## src/rtl/alu_pipe.sv

```systemverilog
// rtl/alu_pipe.sv - two-stage ALU pipeline with valid/ready handshake and sticky overflow
module alu_pipe #(
    parameter int N = 8,
    parameter int S = $clog2(N)
) (
    input  logic         clk,
    input  logic         rst_n,
    input  logic         in_valid,
    output logic         in_ready,
    input  logic [N-1:0] a,
    input  logic [N-1:0] b,
    input  logic [3:0]   opcode,
    output logic         out_valid,
    input  logic         out_ready,
    output logic [N-1:0] out,
    output logic [7:0]   flags,
    output logic         sticky_ovf,
    input  logic         clr_sticky
);

    localparam logic [3:0] OP_ADD  = 4'h0;
    localparam logic [3:0] OP_SUB  = 4'h1;
    localparam logic [3:0] OP_NAND = 4'h2;
    localparam logic [3:0] OP_NOR  = 4'h3;
    localparam logic [3:0] OP_AND  = 4'h4;
    localparam logic [3:0] OP_OR   = 4'h5;
    localparam logic [3:0] OP_XOR  = 4'h6;
    localparam logic [3:0] OP_NOT  = 4'h7;
    localparam logic [3:0] OP_SHL  = 4'h8;
    localparam logic [3:0] OP_SHR  = 4'h9;
    localparam logic [3:0] OP_ROL  = 4'hA;
    localparam logic [3:0] OP_ROR  = 4'hB;
    localparam logic [3:0] OP_SRA  = 4'hC;
    localparam logic [3:0] OP_SLT  = 4'hD;
    localparam logic [3:0] OP_SLTU = 4'hE;

    // N is a power of two, so N itself needs one bit more than a shift amount
    localparam logic [S:0] N_W = (S+1)'(N);

    logic         s1_valid_q, s1_valid_d;
    logic [N-1:0] a_q, a_d;
    logic [N-1:0] b_q, b_d;
    logic [3:0]   op_q, op_d;

    logic         out_valid_q, out_valid_d;
    logic [N-1:0] out_q, out_d;
    logic [7:0]   flags_q, flags_d;
    logic         sticky_q, sticky_d;

    logic         s2_advance;
    logic         s1_advance;

    logic [N-1:0] res;
    logic         carry;
    logic         ovf;
    logic [N:0]   sum;
    logic [N:0]   diff;
    logic [S-1:0] sh;
    logic [S:0]   rsh;

    assign s2_advance = !out_valid_q || out_ready;
    assign s1_advance = !s1_valid_q || s2_advance;
    assign in_ready   = s1_advance;

    assign out_valid  = out_valid_q;
    assign out        = out_q;
    assign flags      = flags_q;
    assign sticky_ovf = sticky_q;

    // Stage 1: capture operands whenever the stage can take a new beat
    always_comb begin
        s1_valid_d = s1_valid_q;
        a_d        = a_q;
        b_d        = b_q;
        op_d       = op_q;
        if (s1_advance) begin
            s1_valid_d = in_valid;
            if (in_valid) begin
                a_d  = a;
                b_d  = b;
                op_d = opcode;
            end
        end
    end

    // ALU datapath on stage-1 operands; rotates use a complementary shift of N-sh, which is N (yielding 0) when sh=0
    always_comb begin
        sum   = {1'b0, a_q} + {1'b0, b_q};
        diff  = {1'b0, a_q} - {1'b0, b_q};
        sh    = b_q[S-1:0];
        rsh   = N_W - {1'b0, sh};
        res   = a_q;
        carry = 1'b0;
        ovf   = 1'b0;
        case (op_q)
            OP_ADD: begin
                res   = sum[N-1:0];
                carry = sum[N];
                ovf   = (a_q[N-1] == b_q[N-1]) && (sum[N-1] != a_q[N-1]);
            end
            OP_SUB: begin
                res   = diff[N-1:0];
                carry = diff[N];
                ovf   = (a_q[N-1] != b_q[N-1]) && (diff[N-1] != a_q[N-1]);
            end
            OP_NAND: res = ~(a_q & b_q);
            OP_NOR:  res = ~(a_q | b_q);
            OP_AND:  res = a_q & b_q;
            OP_OR:   res = a_q | b_q;
            OP_XOR:  res = a_q ^ b_q;
            OP_NOT:  res = ~a_q;
            OP_SHL:  res = a_q << sh;
            OP_SHR:  res = a_q >> sh;
            OP_ROL:  res = (a_q << sh) | (a_q >> rsh);
            OP_ROR:  res = (a_q >> sh) | (a_q << rsh);
            OP_SRA:  res = $signed(a_q) >>> sh;
            OP_SLT:  res = {{(N-1){1'b0}}, ($signed(a_q) < $signed(b_q))};
            OP_SLTU: res = {{(N-1){1'b0}}, (a_q < b_q)};
            default: res = a_q;
        endcase
    end

    // Stage 2: load result and flags when the consumer side can move; hold otherwise
    always_comb begin
        out_valid_d = out_valid_q;
        out_d       = out_q;
        flags_d     = flags_q;
        if (s2_advance) begin
            out_valid_d = s1_valid_q;
            if (s1_valid_q) begin
                out_d   = res;
                flags_d = {(a_q < b_q), (a_q > b_q), (a_q == b_q), ^res,
                           res[N-1], ovf, carry, (res == '0)};
            end
        end
    end

    // Sticky overflow: a clear request loses to a same-cycle overflowing load
    always_comb begin
        sticky_d = clr_sticky ? 1'b0 : sticky_q;
        if (s2_advance && s1_valid_q && ovf) begin
            sticky_d = 1'b1;
        end
    end

    // State registers; reset discards any in-flight beats
    always_ff @(posedge clk or negedge rst_n) begin
        if (!rst_n) begin
            s1_valid_q  <= 1'b0;
            a_q         <= '0;
            b_q         <= '0;
            op_q        <= '0;
            out_valid_q <= 1'b0;
            out_q       <= '0;
            flags_q     <= '0;
            sticky_q    <= 1'b0;
        end else begin
            s1_valid_q  <= s1_valid_d;
            a_q         <= a_d;
            b_q         <= b_d;
            op_q        <= op_d;
            out_valid_q <= out_valid_d;
            out_q       <= out_d;
            flags_q     <= flags_d;
            sticky_q    <= sticky_d;
        end
    end

endmodule

```

## config.mk

```make
export PLATFORM = ihp-sg13g2
export DESIGN_NAME = alu_pipe
export DESIGN_NICKNAME = d
export VERILOG_FILES = /design/src/rtl/alu_pipe.sv
export SDC_FILE = /design/constraint.sdc
export NUM_CORES = 1
export LEC_CHECK = 0
export CAP_MARGIN = 20
export CORE_MARGIN = 25
export CORE_UTILIZATION = 55
export CTS_BUF_LIST = sg13g2_buf_8
export CTS_CLUSTER_DIAMETER = 120
export CTS_CLUSTER_SIZE = 5
export DETAILED_ROUTE_END_ITERATION = 10
export DONT_BUFFER_PORTS = 1
export HOLD_SLACK_MARGIN = 0.05
export PLACE_DENSITY = 0.68
export SYNTH_ARGS = -nofsm -noshare
export SYNTH_HDL_FRONTEND = slang
export SYNTH_SLANG_ARGS = --single-unit
export TNS_END_PERCENT = 100
```

## constraint.sdc

```tcl
create_clock -name clk -period 3.53 [get_ports clk]
set_input_delay 1.059 -clock clk [delete_from_list [all_inputs] [get_ports clk]]
set_output_delay 1.059 -clock clk [all_outputs]
set_load 0.01 [all_outputs]
```

# ---- Word level (Yosys, flattened, before mapping)
# Cells that the tools add are included.
dict set report totals {
  reg_bits 39
  out_inout_bits 19
  elab_cells 65
  input_bits 25
}
dict set report classes {
  add_sub_neg 3
  eq_ne 19
  n_lt_le_gt_ge 3
  reduce_logical 14
  bitwise 8
  muxes 5
  n_shift 5
}
# op count
set op_table {}
lappend op_table {{case mux 8 bit (15 select lines)} 1}
lappend op_table {{equality test 4 bit (second input constant)} 7}
lappend op_table {{NOT 8 bit} 3}
lappend op_table {{OR 8 bit} 3}
lappend op_table {{equality test 4 x 3 -> 1 bit (second input constant)} 4}
lappend op_table {{less-than comparator 8 bit} 2}
lappend op_table {{adder 8 x 8 -> 9 bit} 1}
lappend op_table {{subtractor 8 x 8 -> 9 bit} 1}
lappend op_table {{bitwise AND 8 bit} 1}
lappend op_table {{equality test 4 x 2 -> 1 bit (second input constant)} 2}
lappend op_table {{equality test 8 bit} 1}
lappend op_table {{greater-than comparator 8 bit} 1}
lappend op_table {{zero test 8 bit} 1}
lappend op_table {{XOR reduction 8 bit} 1}
lappend op_table {{left shift 8 x 3 -> 8 bit} 1}
lappend op_table {{left shift 8 x 4 -> 8 bit} 1}
lappend op_table {{right shift 8 x 3 -> 8 bit} 1}
lappend op_table {{right shift 8 x 4 -> 8 bit} 1}
lappend op_table {{>>> shifter 8 x 3 -> 8 bit} 1}
lappend op_table {{bitwise XOR 8 bit} 1}
lappend op_table {{equality test 4 x 1 -> 1 bit (second input constant)} 1}
lappend op_table {{logical AND 1 bit} 4}
lappend op_table {{zero test 4 bit} 1}
lappend op_table {{case mux 1 bit (2 select lines)} 2}
lappend op_table {{other kinds (8)} 14}

# ---- Depth between registers and ports, before layout
# Gate-level depths: netlist of the first run.
dict set report depth {
  depth_word 6
  depth_mapped 15
  mapped_depth_nobuf 11
}

# ---- Worst setup path after synthesis of the first run
# No wires, ideal clock.
dict set report synth_timing {
  kind {input to output}
  start {in out_ready}
  end {out in_ready}
  required_time_ns 2.471
  cell_stages 1
  arrival_ns 1.219
  path_slack_ns 1.252
  n_path_buf 0
  cell_sequence {nand3b_1}
}
dict set report synth_between {
  elab_chain_len 2
}
# item line
set synth_lines {}
lappend synth_lines {{start: declaration} 14} ;# input logic out_ready,
lappend synth_lines {{logical OR 1 bit} 61} ;# assign s2_advance = !out_valid_q || out_ready;
lappend synth_lines {{logical OR 1 bit} 62} ;# assign s1_advance = !s1_valid_q || s2_advance;
lappend synth_lines {{end: declaration} 9} ;# output logic in_ready,
# No other way between the ends.

# ---- Final worst setup path of the first run
dict set report layout_timing {
  start {reg b_q[1]}
  end {reg flags_q[4], in the netlist flags[4]}
}
dict set report layout_between {
  elab_chain_len 5
  word_cells_on_any_way 19
  classes_between {add/sub: 3; order compare: 2; shift: 5; mux: 1; bitwise: 7; reduce/logical: 1}
}
# item line
set layout_lines {}
lappend layout_lines {{start: declaration} 42} ;# logic [N-1:0] b_q, b_d;
lappend layout_lines {{start signal: assignment} 151} ;# b_q <= '0;
lappend layout_lines {{start signal: assignment} 160} ;# b_q <= b_d;
lappend layout_lines {{subtractor 4 x 3 -> 4 bit} 91} ;# rsh = N_W - {1'b0, sh};
lappend layout_lines {{left shift 8 x 4 -> 8 bit / right shift 8 x 4 -> 8 bit (equally long branches)} {115, 114}}
lappend layout_lines {{OR 8 bit (on tied branches)} {115, 114}}
lappend layout_lines {{case mux 8 bit (15 select lines) *} 95} ;# case (op_q)
lappend layout_lines {{XOR reduction 8 bit *} 132} ;# flags_d = {(a_q < b_q), (a_q > b_q), (a_q == b_q), ^res,
lappend layout_lines {{end signal: assignment} 164} ;# flags_q <= flags_d;
lappend layout_lines {{end: declaration} 47} ;# logic [7:0] flags_q, flags_d;
# Mark *: on every way between the ends. The rest lies on a longest branch, timed or not.
# A chain may end at the register's enable or synchronous reset.

==> results of run 1 <==
==> registers in the layout, summed over array words and instances (netlist names) <==
name / flops
out: 7
out_valid: 1
op_q: 4
s1_valid_q: 1
sticky_ovf: 1
a_q: 8
flags: 8
b_q: 8
==> metrics by stage <==
step | power (mW) | setup slack [ns] | hold WS (ns)
global route | 2.02 | 0.913 | 0.347
CTS | 1.90 | 1.14 | 0.315
finish | 1.90 | 1.07 | 0.312
global placement | 1.56 | 1.15 | 0.295
detailed placement | 1.58 | 1.17 | 0.304
floorplan | 1.41 | 1.25 | 0.283
==> metal layers <==
metal / track usage, % / part of all wire, % / up-vias
Metal3: 14.1 / 45 / 202
Metal4: 0.460 / 7.0 / 5
Metal5: 0.0626 / 0.26 / -
Metal2: 21.7 / 47 / 1999
Metal1: - / - / 2098
==> worst min-delay path by stage <==
| stage | to | slack, ns | depth (start not counted) |
|---|---|---|---|
| floorplan | out_valid$_DFFE_PN0P_ | 0.28 | 1 |
| global placement | out_valid$_DFFE_PN0P_ | 0.30 | 1 |
| detailed placement | out_valid$_DFFE_PN0P_ | 0.30 | 1 |
| CTS | out_valid$_DFFE_PN0P_ | 0.32 | 1 |
| global route | out_valid$_DFFE_PN0P_ | 0.35 | 1 |
| finish | out_valid$_DFFE_PN0P_ | 0.31 | 1 |
==> power breakdown <==
group / total (mW) / internal, mW / switching (mW)
Sequential: 0.783 / 0.702 / 0.0812
Clock: 0.313 / 0.189 / 0.124
Combinational: 0.804 / 0.344 / 0.460
Total: 1.90 / 1.23 / 0.665
==> worst max-delay path, cell delays in order (launching register included) <==
cell      delay [ns]
dfrbpq_1        0.32
buf_1           0.23
buf_1           0.21
nor2_1          0.15
a22oi_1         0.15
o21ai_1         0.07
and2_1          0.10
nor4_1          0.12
nand4_1         0.28
xnor2_1         0.17
xnor2_1         0.12
xnor2_1         0.14
mux2_1          0.16
nand4_1         0.09
==> layout by cell type (no fill, tap or decap), drive strengths merged, types with 7 or more instances in the layout <==
cell,Yosys,final
a21o,11,11
a21oi,34,34
a221oi,13,13
a22oi,21,21
and2,21,21
buf,60,68
dfrbpq,38,38
inv,20,22
mux2,55,55
nand2,40,40
nand2b,24,24
nand3,24,24
nand4,18,18
nor2,52,52
nor2b,17,17
nor3,16,16
o21ai,57,57
or2,7,7
xnor2,16,16
==> kinds of logic (layout without fill, tap and decap cells) <==
family	after synthesis	after routing	share of synthesized area, %
simple gates	244	244	29.2
compound gates	136	136	18.4
buf+inv	80	90	8.40
mux	58	58	14.8
flops	38	38	24.9
xor+xnor	22	22	4.26
==> synth_stat cells <==
master and instances:
o21ai_1 57, mux2_1 55, nor2_1 51, buf_1 43, nand2_1 40, dfrbpq_1 38, a21oi_1 34, nand2b_1 24
nand3_1 24, a22oi_1 21, and2_1 21, inv_1 18, nand4_1 18, nor2b_1 16, xnor2_1 16, nor3_1 15
buf_2 14, a221oi_1 13, a21o_1 11, or2_1 7, nor4_1 6, xor2_1 6, and3_1 5, or3_1 4
or4_1 4, and4_1 3, mux4_1 3, nand3b_1 3, buf_4 2, buf_16 1, inv_2 1, inv_4 1
nor2_2 1, nor2b_2 1, nor3_2 1
==> layout make-up <==
| cell class | count | share of cell area (%) |
|---|---|---|
| Timing Repair Buffer | 59 | 5.61 |
| Sequential cell | 38 | 24.4 |
| Multi-Input combinational cell | 460 | 65.5 |
| Clock inverter | 2 | 0.143 |
| Inverter | 20 | 1.52 |
| Clock buffer | 9 | 2.78 |
==> results.yml, run 1 <==
setup_path:
  critPathKind: "reg -> reg"
  cp_max_fo: 8
  arrival_ns: 2.50
  r2r_end: "flags[4]$_DFFE_PN0P_"
  startpoint: "b_q[1]$_DFFE_PN0P_"
  r2r_slack_ns: 1.07
  cp-endpoint: "flags[4]$_DFFE_PN0P_"
  cp.required_ns: 3.57
  timing.rr.start: "b_q[1]$_DFFE_PN0P_"
  rr_worst_depth: 13
  worstSetupEndpointType: "register"
  start_kind: "register"
cells_and_area:
  area_growth_pct: 1.84
  regArea_sq_um: 1860
  n_antenna_cell: 0
  multiInputGateArea_sq_um: 5000
  nets: 613
  fillers: 765
  drive_gt1_share_pct: 2.38
  fin_util_pct: 57.9
  layout.cells.non_filler: 588
  design_area_sq_um: 7630
global_route:
  grt_max_degree: 39
  grt-ovfl-total: 0
  grt_pass1_vias: 4214
  grt_pass1_wl_um: 28700
  antenna_found_initial: 0
  grt_usage_pct: 8.85
power_and_ir_drop:
  irDropWorstVdd_mv: 12.8
  p_leak_nw: 377
  cellPowerDensity_nw_per_um2: 249
die:
  io_pins: 44
  die_h_um: 167
  rows: 30
  dieArea_sq_um: 27800
  initial_core_util_pct: 56.9
  design.core.area_sq_um: 13200
  die_w_um: 167
  nWellTaps: 0
drt:
  detail-route-antenna-nets: 0
  wl_metal3_um: 8320
  vias: 4304
  drtIter0Drc: 290
  dr.pass1.iters: 4
  vias_per_cell: 7.32
  route.metal4.wl_um: 1280
  avgRoutedWirePerCell_um: 31.1
  wirelength_metal2_um: 8660
  drc_errors: 0
  drt-total-wl_um: 18300
synthesis:
  synthTopCellsByArea: "dfrbpq_1, mux2_1, o21ai_1"
  ys_seq_area_share_pct: 24.9
  synthesis.nets: 603
  synthCells: 578
  synthDistinctLibCells: 35
  syn_area_sq_um: 7490
  yosysTopAreaCellShare_pct: 24.9
  synth_top_area_cell: "dfrbpq_1"
  avgSynthCellArea_sq_um: 13.0
  ys_seq_elements: 38
  yosys_warnings: 1
timing:
  max_slew_margin_pct: 82.7
  tightestPinTransition_ns: 0.433
  finClkSkew_ns: 0.00371
  finalMaxSlewViolations: 0
  hold_violations: 0
  fin_setup_tns_ns: 0
  rsz0062_at_grt: "false"
  setup_viol: 0
  drv_fanout: 0
  finalCritPeriodShare_pct: 69.6
  timing.fmax_mhz: 407
  finalCriticalPeriod_ns: 2.46
worst_hold_path:
  hold_class: "reg -> reg"
  min_from: "s1_valid_q$_DFFE_PN0P_"
clocking:
  path_clk_slew_ns: 0.03
  clockBufferDepth: 2
  clockRootBuffer: "buf_8"
  htreeDepth: 3
  cts_setup_buffers: 0
  cts_buffers: 9
  insertion_delay_ns: 0.17
  tritoncts: "done"
  cts_hold_buf: 0
  postCtsResizedCells: 0
  cts.sinks: 38
place:
  dp_hpwl_um: 14600
  numPortBuffers: 0
  dpl.cell_count: 577
  globalplace.congestion: 0.532
  post_dp_cell_area_sq_um: 7410
job:
  maxCapViolCount: 0
run_status:
  status: "complete, no violations"
Note: power is estimated with default switching activity, not from simulation.
==> inputs of run 2 (changes only) <==
==> constraint.sdc (replaced) <==
create_clock -name clk -period 2.55 [get_ports clk]
set_input_delay 0.765 -clock clk [delete_from_list [all_inputs] [get_ports clk]]
set_output_delay 0.765 -clock clk [all_outputs]
set_load 0.01 [all_outputs]
==> run 2 against run 1 <==
Net effect:
- clock skew down 0.0019 ns
- critical path depth down 1
- wire length down 2.2%
- via count up 1.5%
- final cell count up 0.51%
- sequential cell count unchanged
- utilization up 0.23 points
- register-to-register slack worse by 0.81 ns
- setup slack worse by 0.81 ns
- global-route usage down 0.16 points
- largest power group unchanged
- clock power up 35%
- highest routed layer unchanged
==> results.yml, run 2 (synthesized netlist as in run 1, its figures left out) <==
setup_path:
  worstSetupEndpointType: "register"
  cp.required_ns: 2.59
  cp_max_fo: 8
  slowest_stage: "dfrbpq_1"
  critPathKind: "reg -> reg"
  cpMostUsedCell: "xnor2_1"
  path_cells: "buf_2, mux2_1, mux2_1, a221oi_1, a21oi_1, or4_1, a221oi_1, xnor2_1, xnor2_1, xnor2_1, or4_1, nand4_1"
  critPathMaxStageDelay_ns: 0.27
  start_kind: "register"
  arrival_ns: 2.33
cells_and_area:
  layout_common_cells: "o21ai_1, buf_1, mux2_1"
  n_antenna_cell: 0
  fin_util_pct: 58.2
  area_growth_pct: 2.25
  nets: 616
  drive_gt1_share_pct: 3.21
  layout.cells.non_filler: 591
  fillers: 770
  design_area_sq_um: 7660
power_and_ir_drop:
  p_sw_share_pct: 34.8
  cellPowerDensity_nw_per_um2: 343
  total_power_mw: 2.63
  clkPwrFrac_pct: 16.1
  p_leak_nw: 375
  irDropWorstVdd_mv: 4.52
  seqPwrFrac_pct: 41.5
  p_int_mw: 1.71
  switchingPower_uw: 916
  p_comb_share_pct: 42.5
timing:
  setup_ws_ns: 0.262
  finClkSkew_ns: 0.00180
  hold_violations: 0
  tightestPinTransition_ns: 0.434
  worst_hold_slack_ns: 0.316
  finalCriticalPeriod_ns: 2.29
  timing.fmax_mhz: 437
  finalMaxSlewViolations: 0
  fin_setup_tns_ns: 0
  max_slew_margin_pct: 82.7
  finalCritPeriodShare_pct: 89.7
  setup_viol: 0
  drv_fanout: 0
  rsz0062_at_grt: "false"
place:
  dpl.cell_count: 580
  post_dp_cell_area_sq_um: 7430
  globalplace.congestion: 0.534
  place_ws_ns: 0.208
  dp_hpwl_um: 14400
  numPortBuffers: 0
clocking:
  cts_hold_buf: 0
  clockBufferDepth: 2
  cts_buffers: 9
  htreeDepth: 3
  path_clk_slew_ns: 0.03
  tritoncts: "done"
  cts.sinks: 38
  insertion_delay_ns: 0.17
  clockRootBuffer: "buf_8"
  postCtsResizedCells: 0
  cts_setup_buffers: 0
drt:
  detail-route-antenna-nets: 0
  vias_per_cell: 7.39
  vias: 4369
  drc_errors: 0
  avgRoutedWirePerCell_um: 30.3
  dr.pass1.iters: 5
  drtIter0Drc: 428
  drt-total-wl_um: 17900
die:
  initial_core_util_pct: 56.9
  rows: 30
  design.core.area_sq_um: 13200
  die_h_um: 167
  nWellTaps: 0
  io_pins: 44
  dieArea_sq_um: 27800
  die_w_um: 167
run_status:
  status: "complete, no violations"
global_route:
  grt_max_degree: 39
  grt_usage_pct: 8.69
  grt_pass1_vias: 4292
  grt_pass1_wl_um: 28500
  antenna_found_initial: 0
  grt-ovfl-total: 0
worst_hold_path:
  hold_class: "reg -> reg"
job:
  maxCapViolCount: 0
-- run 2: layer usage --
| layer | track usage [%] | wire, um | up-vias |
|---|---|---|---|
| Metal4 | 0.0952 | 1250 | 8 |
| Metal3 | 13.8 | 8140 | 234 |
| Metal2 | 21.7 | 8490 | 2024 |
| Metal5 | 0 | 33 | - |
| Metal1 | - | - | 2103 |
-- run 2: worst max-delay path: cells and delay by family, from the launching register on --
| family | cells | cell delay (ns) |
|---|---|---|
| DFF | 1 | 0.27 |
| muxes | 2 | 0.37 |
| AOI/OAI and AO/OA | 3 | 0.44 |
| and+or+nand+nor | 3 | 0.44 |
| xor gates and xnor gates | 3 | 0.44 |
| buffers and inverters | 1 | 0.18 |
-- run 2: layout make-up --
class | count | area [sq um] | area share, %
flip-flops and latches | 38 | 1860 | 24.3
repair buffers | 62 | 459 | 5.99
inverters | 20 | 116 | 1.52
clock inverters | 2 | 10.9 | 0.142
clock buffers | 9 | 212 | 2.77
multi-input cells | 460 | 5000 | 65.3
-- run 2: final timing paths --
check                                              to                    from  cells after the start  slack [ns]
worst max-delay path             flags[4]$_DFFE_PN0P_      b_q[0]$_DFFE_PN0P_                     12        0.26
worst min-delay path            out_valid$_DFFE_PN0P_  s1_valid_q$_DFFE_PN0P_                      1        0.32
worst max register to register   flags[4]$_DFFE_PN0P_      b_q[0]$_DFFE_PN0P_                     12        0.26
worst min register to register  out_valid$_DFFE_PN0P_  s1_valid_q$_DFFE_PN0P_                      1        0.32
max in group asynchronous         op_q[1]$_DFFE_PN0P_                   rst_n                      0        1.82
min in group asynchronous          a_q[3]$_DFFE_PN0P_                   rst_n                      0        0.70
-- run 2: power groups by stage --
| stage | Combinational (mW) | Clock, mW | Sequential [mW] |
|---|---|---|---|
| final | 1.12 | 0.423 | 1.09 |
| after global routing | 1.23 | 0.457 | 1.11 |
| after CTS | 1.09 | 0.433 | 1.10 |
| after detailed placement | 1.09 | 0 | 1.10 |
| after global placement | 1.07 | 0 | 1.10 |
| after floorplan | 0.924 | 0 | 1.02 |
==> inputs of run 3 (changes only) <==
--- a/config.mk
+++ b/config.mk
@@ -5,6 +5,7 @@
 export SDC_FILE = /design/constraint.sdc
 export NUM_CORES = 1
 export LEC_CHECK = 0
+export ABC_AREA = 1
 export CAP_MARGIN = 20
 export CORE_MARGIN = 25
 export CORE_UTILIZATION = 55
==> run 3 against run 2 <==
Net effect:
- synthesized cell count increased by 2.4%
- sequential share of layout area increased by 3.5 points
- die area decreased by 8.2%
- critical path depth increased by 8
- sequential power about the same
- wire length decreased by 12%
- clock power decreased by 1%
- global-route usage decreased by 0.26 points
- clock skew increased by 0.00083 ns
- via count decreased by 8.1%
==> results.yml, run 3 <==
run_status:
  status: "complete, no violations"
cells_and_area:
  fin_util_pct: 58.1
  multiInputGateArea_sq_um: 3960
  fillers: 677
  regArea_sq_um: 1860
  drive_gt1_share_pct: 8.99
  design_area_sq_um: 6710
  area_growth_pct: 1.32
  layout_common_cells: "nor2_1, inv_1, nand2_1"
  final_common_cell: "nor2_1"
  n_antenna_cell: 0
  nets: 626
place:
  post_dp_cell_area_sq_um: 6480
  globalplace.congestion: 0.559
  dp_hpwl_um: 13100
  numPortBuffers: 0
drt:
  vias_per_cell: 6.68
  drt-total-wl_um: 15700
  vias: 4013
  route.metal4.wl_um: 1350
  drc_errors: 0
  detail-route-antenna-nets: 0
  drtIter0Drc: 412
  avgRoutedWirePerCell_um: 26.1
  wirelength_metal2_um: 6760
  wl_metal3_um: 7550
  routed.top_layer: "Metal5"
  dr.pass1.iters: 5
clocking:
  postCtsResizedCells: 0
  path_clk_slew_ns: 0.03
  tritoncts: "done"
  insertion_delay_ns: 0.17
  cts_hold_buf: 0
  cts.sinks: 38
  cts_buffers: 9
  clockRootBuffer: "buf_8"
  htreeDepth: 3
  clockBufferDepth: 2
  cts_setup_buffers: 0
power_and_ir_drop:
  irDropWorstVdd_mv: 5.18
  p_leak_nw: 327
  cellPowerDensity_nw_per_um2: 359
  total_power_mw: 2.41
setup_path:
  worstSetupEndpointType: "register"
  critPathKind: "reg -> reg"
  cp_num_buf_inv: 1
  critPathTopFamily: "simple AND/OR/NAND/NOR gates"
  path_cells: "buf_1, xnor2_1, nand2_2, nand2_2, nand2_2, nand2_2, nand2_2, nand2_2, nand2_2, nand2_2, nand2_2, nand3_1, nand3_1, a21oi_1, nand3_1, nand2_2, xor2_1, nand2_1, nand3_1, nand2_1"
  r2r_slack_ns: 0.33
  cpMostUsedCell: "nand2_2"
  cp_max_fo: 8
  arrival_ns: 2.27
  critPathMaxStageDelay_ns: 0.26
  slowest_stage: "xnor2_1"
  start_kind: "register"
  cp.required_ns: 2.60
synthesis:
  synth_top_area_cell: "dfrbpq_1"
  avgSynthCellArea_sq_um: 11.2
  synthesis.nets: 617
  yosys_warnings: 1
  synthTopCellsByArea: "dfrbpq_1, nor2_1, nand2_1"
  synthDistinctLibCells: 30
  yosysMostFrequentCell: "nor2_1"
  synth-main-ff-cell: "dfrbpq_1"
  ys_seq_elements: 38
  synth_commonest_cells: "nor2_1, inv_1, nand2_1"
  synthCells: 592
  yosysTopAreaCellShare_pct: 28.1
  syn_area_sq_um: 6620
  ys_seq_area_share_pct: 28.1
timing:
  rsz0062_at_grt: "false"
  fin_setup_tns_ns: 0
  finalMaxSlewViolations: 0
  setup_viol: 0
  worst_hold_slack_ns: 0.303
  drv_fanout: 0
  timing.fmax_mhz: 450
  finalCriticalPeriod_ns: 2.22
  finClkSkew_ns: 0.00263
  max_slew_margin_pct: 80.9
  tightestPinTransition_ns: 0.479
  hold_violations: 0
  finalCritPeriodShare_pct: 87.1
die:
  initial_core_util_pct: 57.4
  nWellTaps: 0
  die_w_um: 160
  rows: 28
  design.core.area_sq_um: 11500
  io_pins: 44
  die_h_um: 160
  dieArea_sq_um: 25500
global_route:
  grt_usage_pct: 8.42
  antenna_found_initial: 0
  grt_pass1_wl_um: 24800
  grt-ovfl-total: 0
  grt_pass1_vias: 3892
  grt_max_degree: 39
job:
  maxCapViolCount: 0
worst_hold_path:
  hold_class: "reg -> reg"
==> run 3: cell types whose count changed after synthesis, moves of 11 or more <==
cell      change
a21oi_1      +22
and2_1       -20
buf_1        -35
buf_2        -11
inv_1        +73
mux2_1       -51
nand2_1      +50
nand2_2      +28
nand2b_1     -16
nand4_1      -11
nor2_1       +45
nor2b_1      -11
==> run 3: final cells by class <==
| type | count | area share [%] |
|---|---|---|
| clock buffer | 9 | 3.17 |
| clock inverter | 2 | 0.162 |
| inverter | 95 | 7.82 |
| sequential | 38 | 27.8 |
| timing repair buffer | 18 | 2.00 |
| multi-input combinational | 439 | 59.1 |
==> run 3: worst register-to-register path: stages (launching register included) <==
cell	delay, ns
dfrbpq_1	0.25
buf_1	0.21
xnor2_1	0.26
nand2_2	0.11
nand2_2	0.05
nand2_2	0.05
nand2_2	0.05
nand2_2	0.06
nand2_2	0.05
nand2_2	0.06
nand2_2	0.04
nand2_2	0.08
nand3_1	0.10
nand3_1	0.09
a21oi_1	0.16
nand3_1	0.17
nand2_2	0.08
xor2_1	0.11
nand2_1	0.06
nand3_1	0.04
nand2_1	0.05
==> run 3: final timing paths <==
kind / from / end / depth (start not counted)
min reg2reg: s1_valid_q$_DFFE_PN0P_ / out_valid$_DFFE_PN0P_ / 1
min: s1_valid_q$_DFFE_PN0P_ / out_valid$_DFFE_PN0P_ / 1
min in group asynchronous: rst_n / out_valid$_DFFE_PN0P_ / 0
max reg2reg: b_q[1]$_DFFE_PN0P_ / flags[4]$_DFFE_PN0P_ / 20
max in group asynchronous: rst_n / out[3]$_DFFE_PN0P_ / 0
max: b_q[1]$_DFFE_PN0P_ / flags[4]$_DFFE_PN0P_ / 20
==> run 3: cell families after synthesis <==
| kind of cell | synth area share [%] |
|---|---|
| XOR/XNOR | 1.75 |
| flip-flops | 28.1 |
| multiplexers | 1.10 |
| buffers and inverters | 12.0 |
| AO/OA/AOI/OAI | 20.4 |
| AND/OR/NAND/NOR | 36.6 |
==> run 3: through the flow <==
stage               setup WS, ns  instances
floorplan                  0.842        592
global placement           0.429        590
detailed placement         0.403        590
CTS                        0.381        601
global route               0.100        601
finish                     0.330        601
==> run 3: routing by layer <==
layer	GRT usage [%]	up-vias
Metal1	-	1968
Metal4	0.610	4
Metal5	0	-
Metal3	14.2	216
Metal2	19.5	1825
==> run 3: report_power, final <==
| group | internal, mW | total [mW] | switching, mW |
|---|---|---|---|
| Sequential | 0.972 | 1.08 | 0.103 |
| Clock | 0.261 | 0.417 | 0.155 |
| Combinational | 0.312 | 0.918 | 0.606 |
| Total | 1.54 | 2.41 | 0.865 |
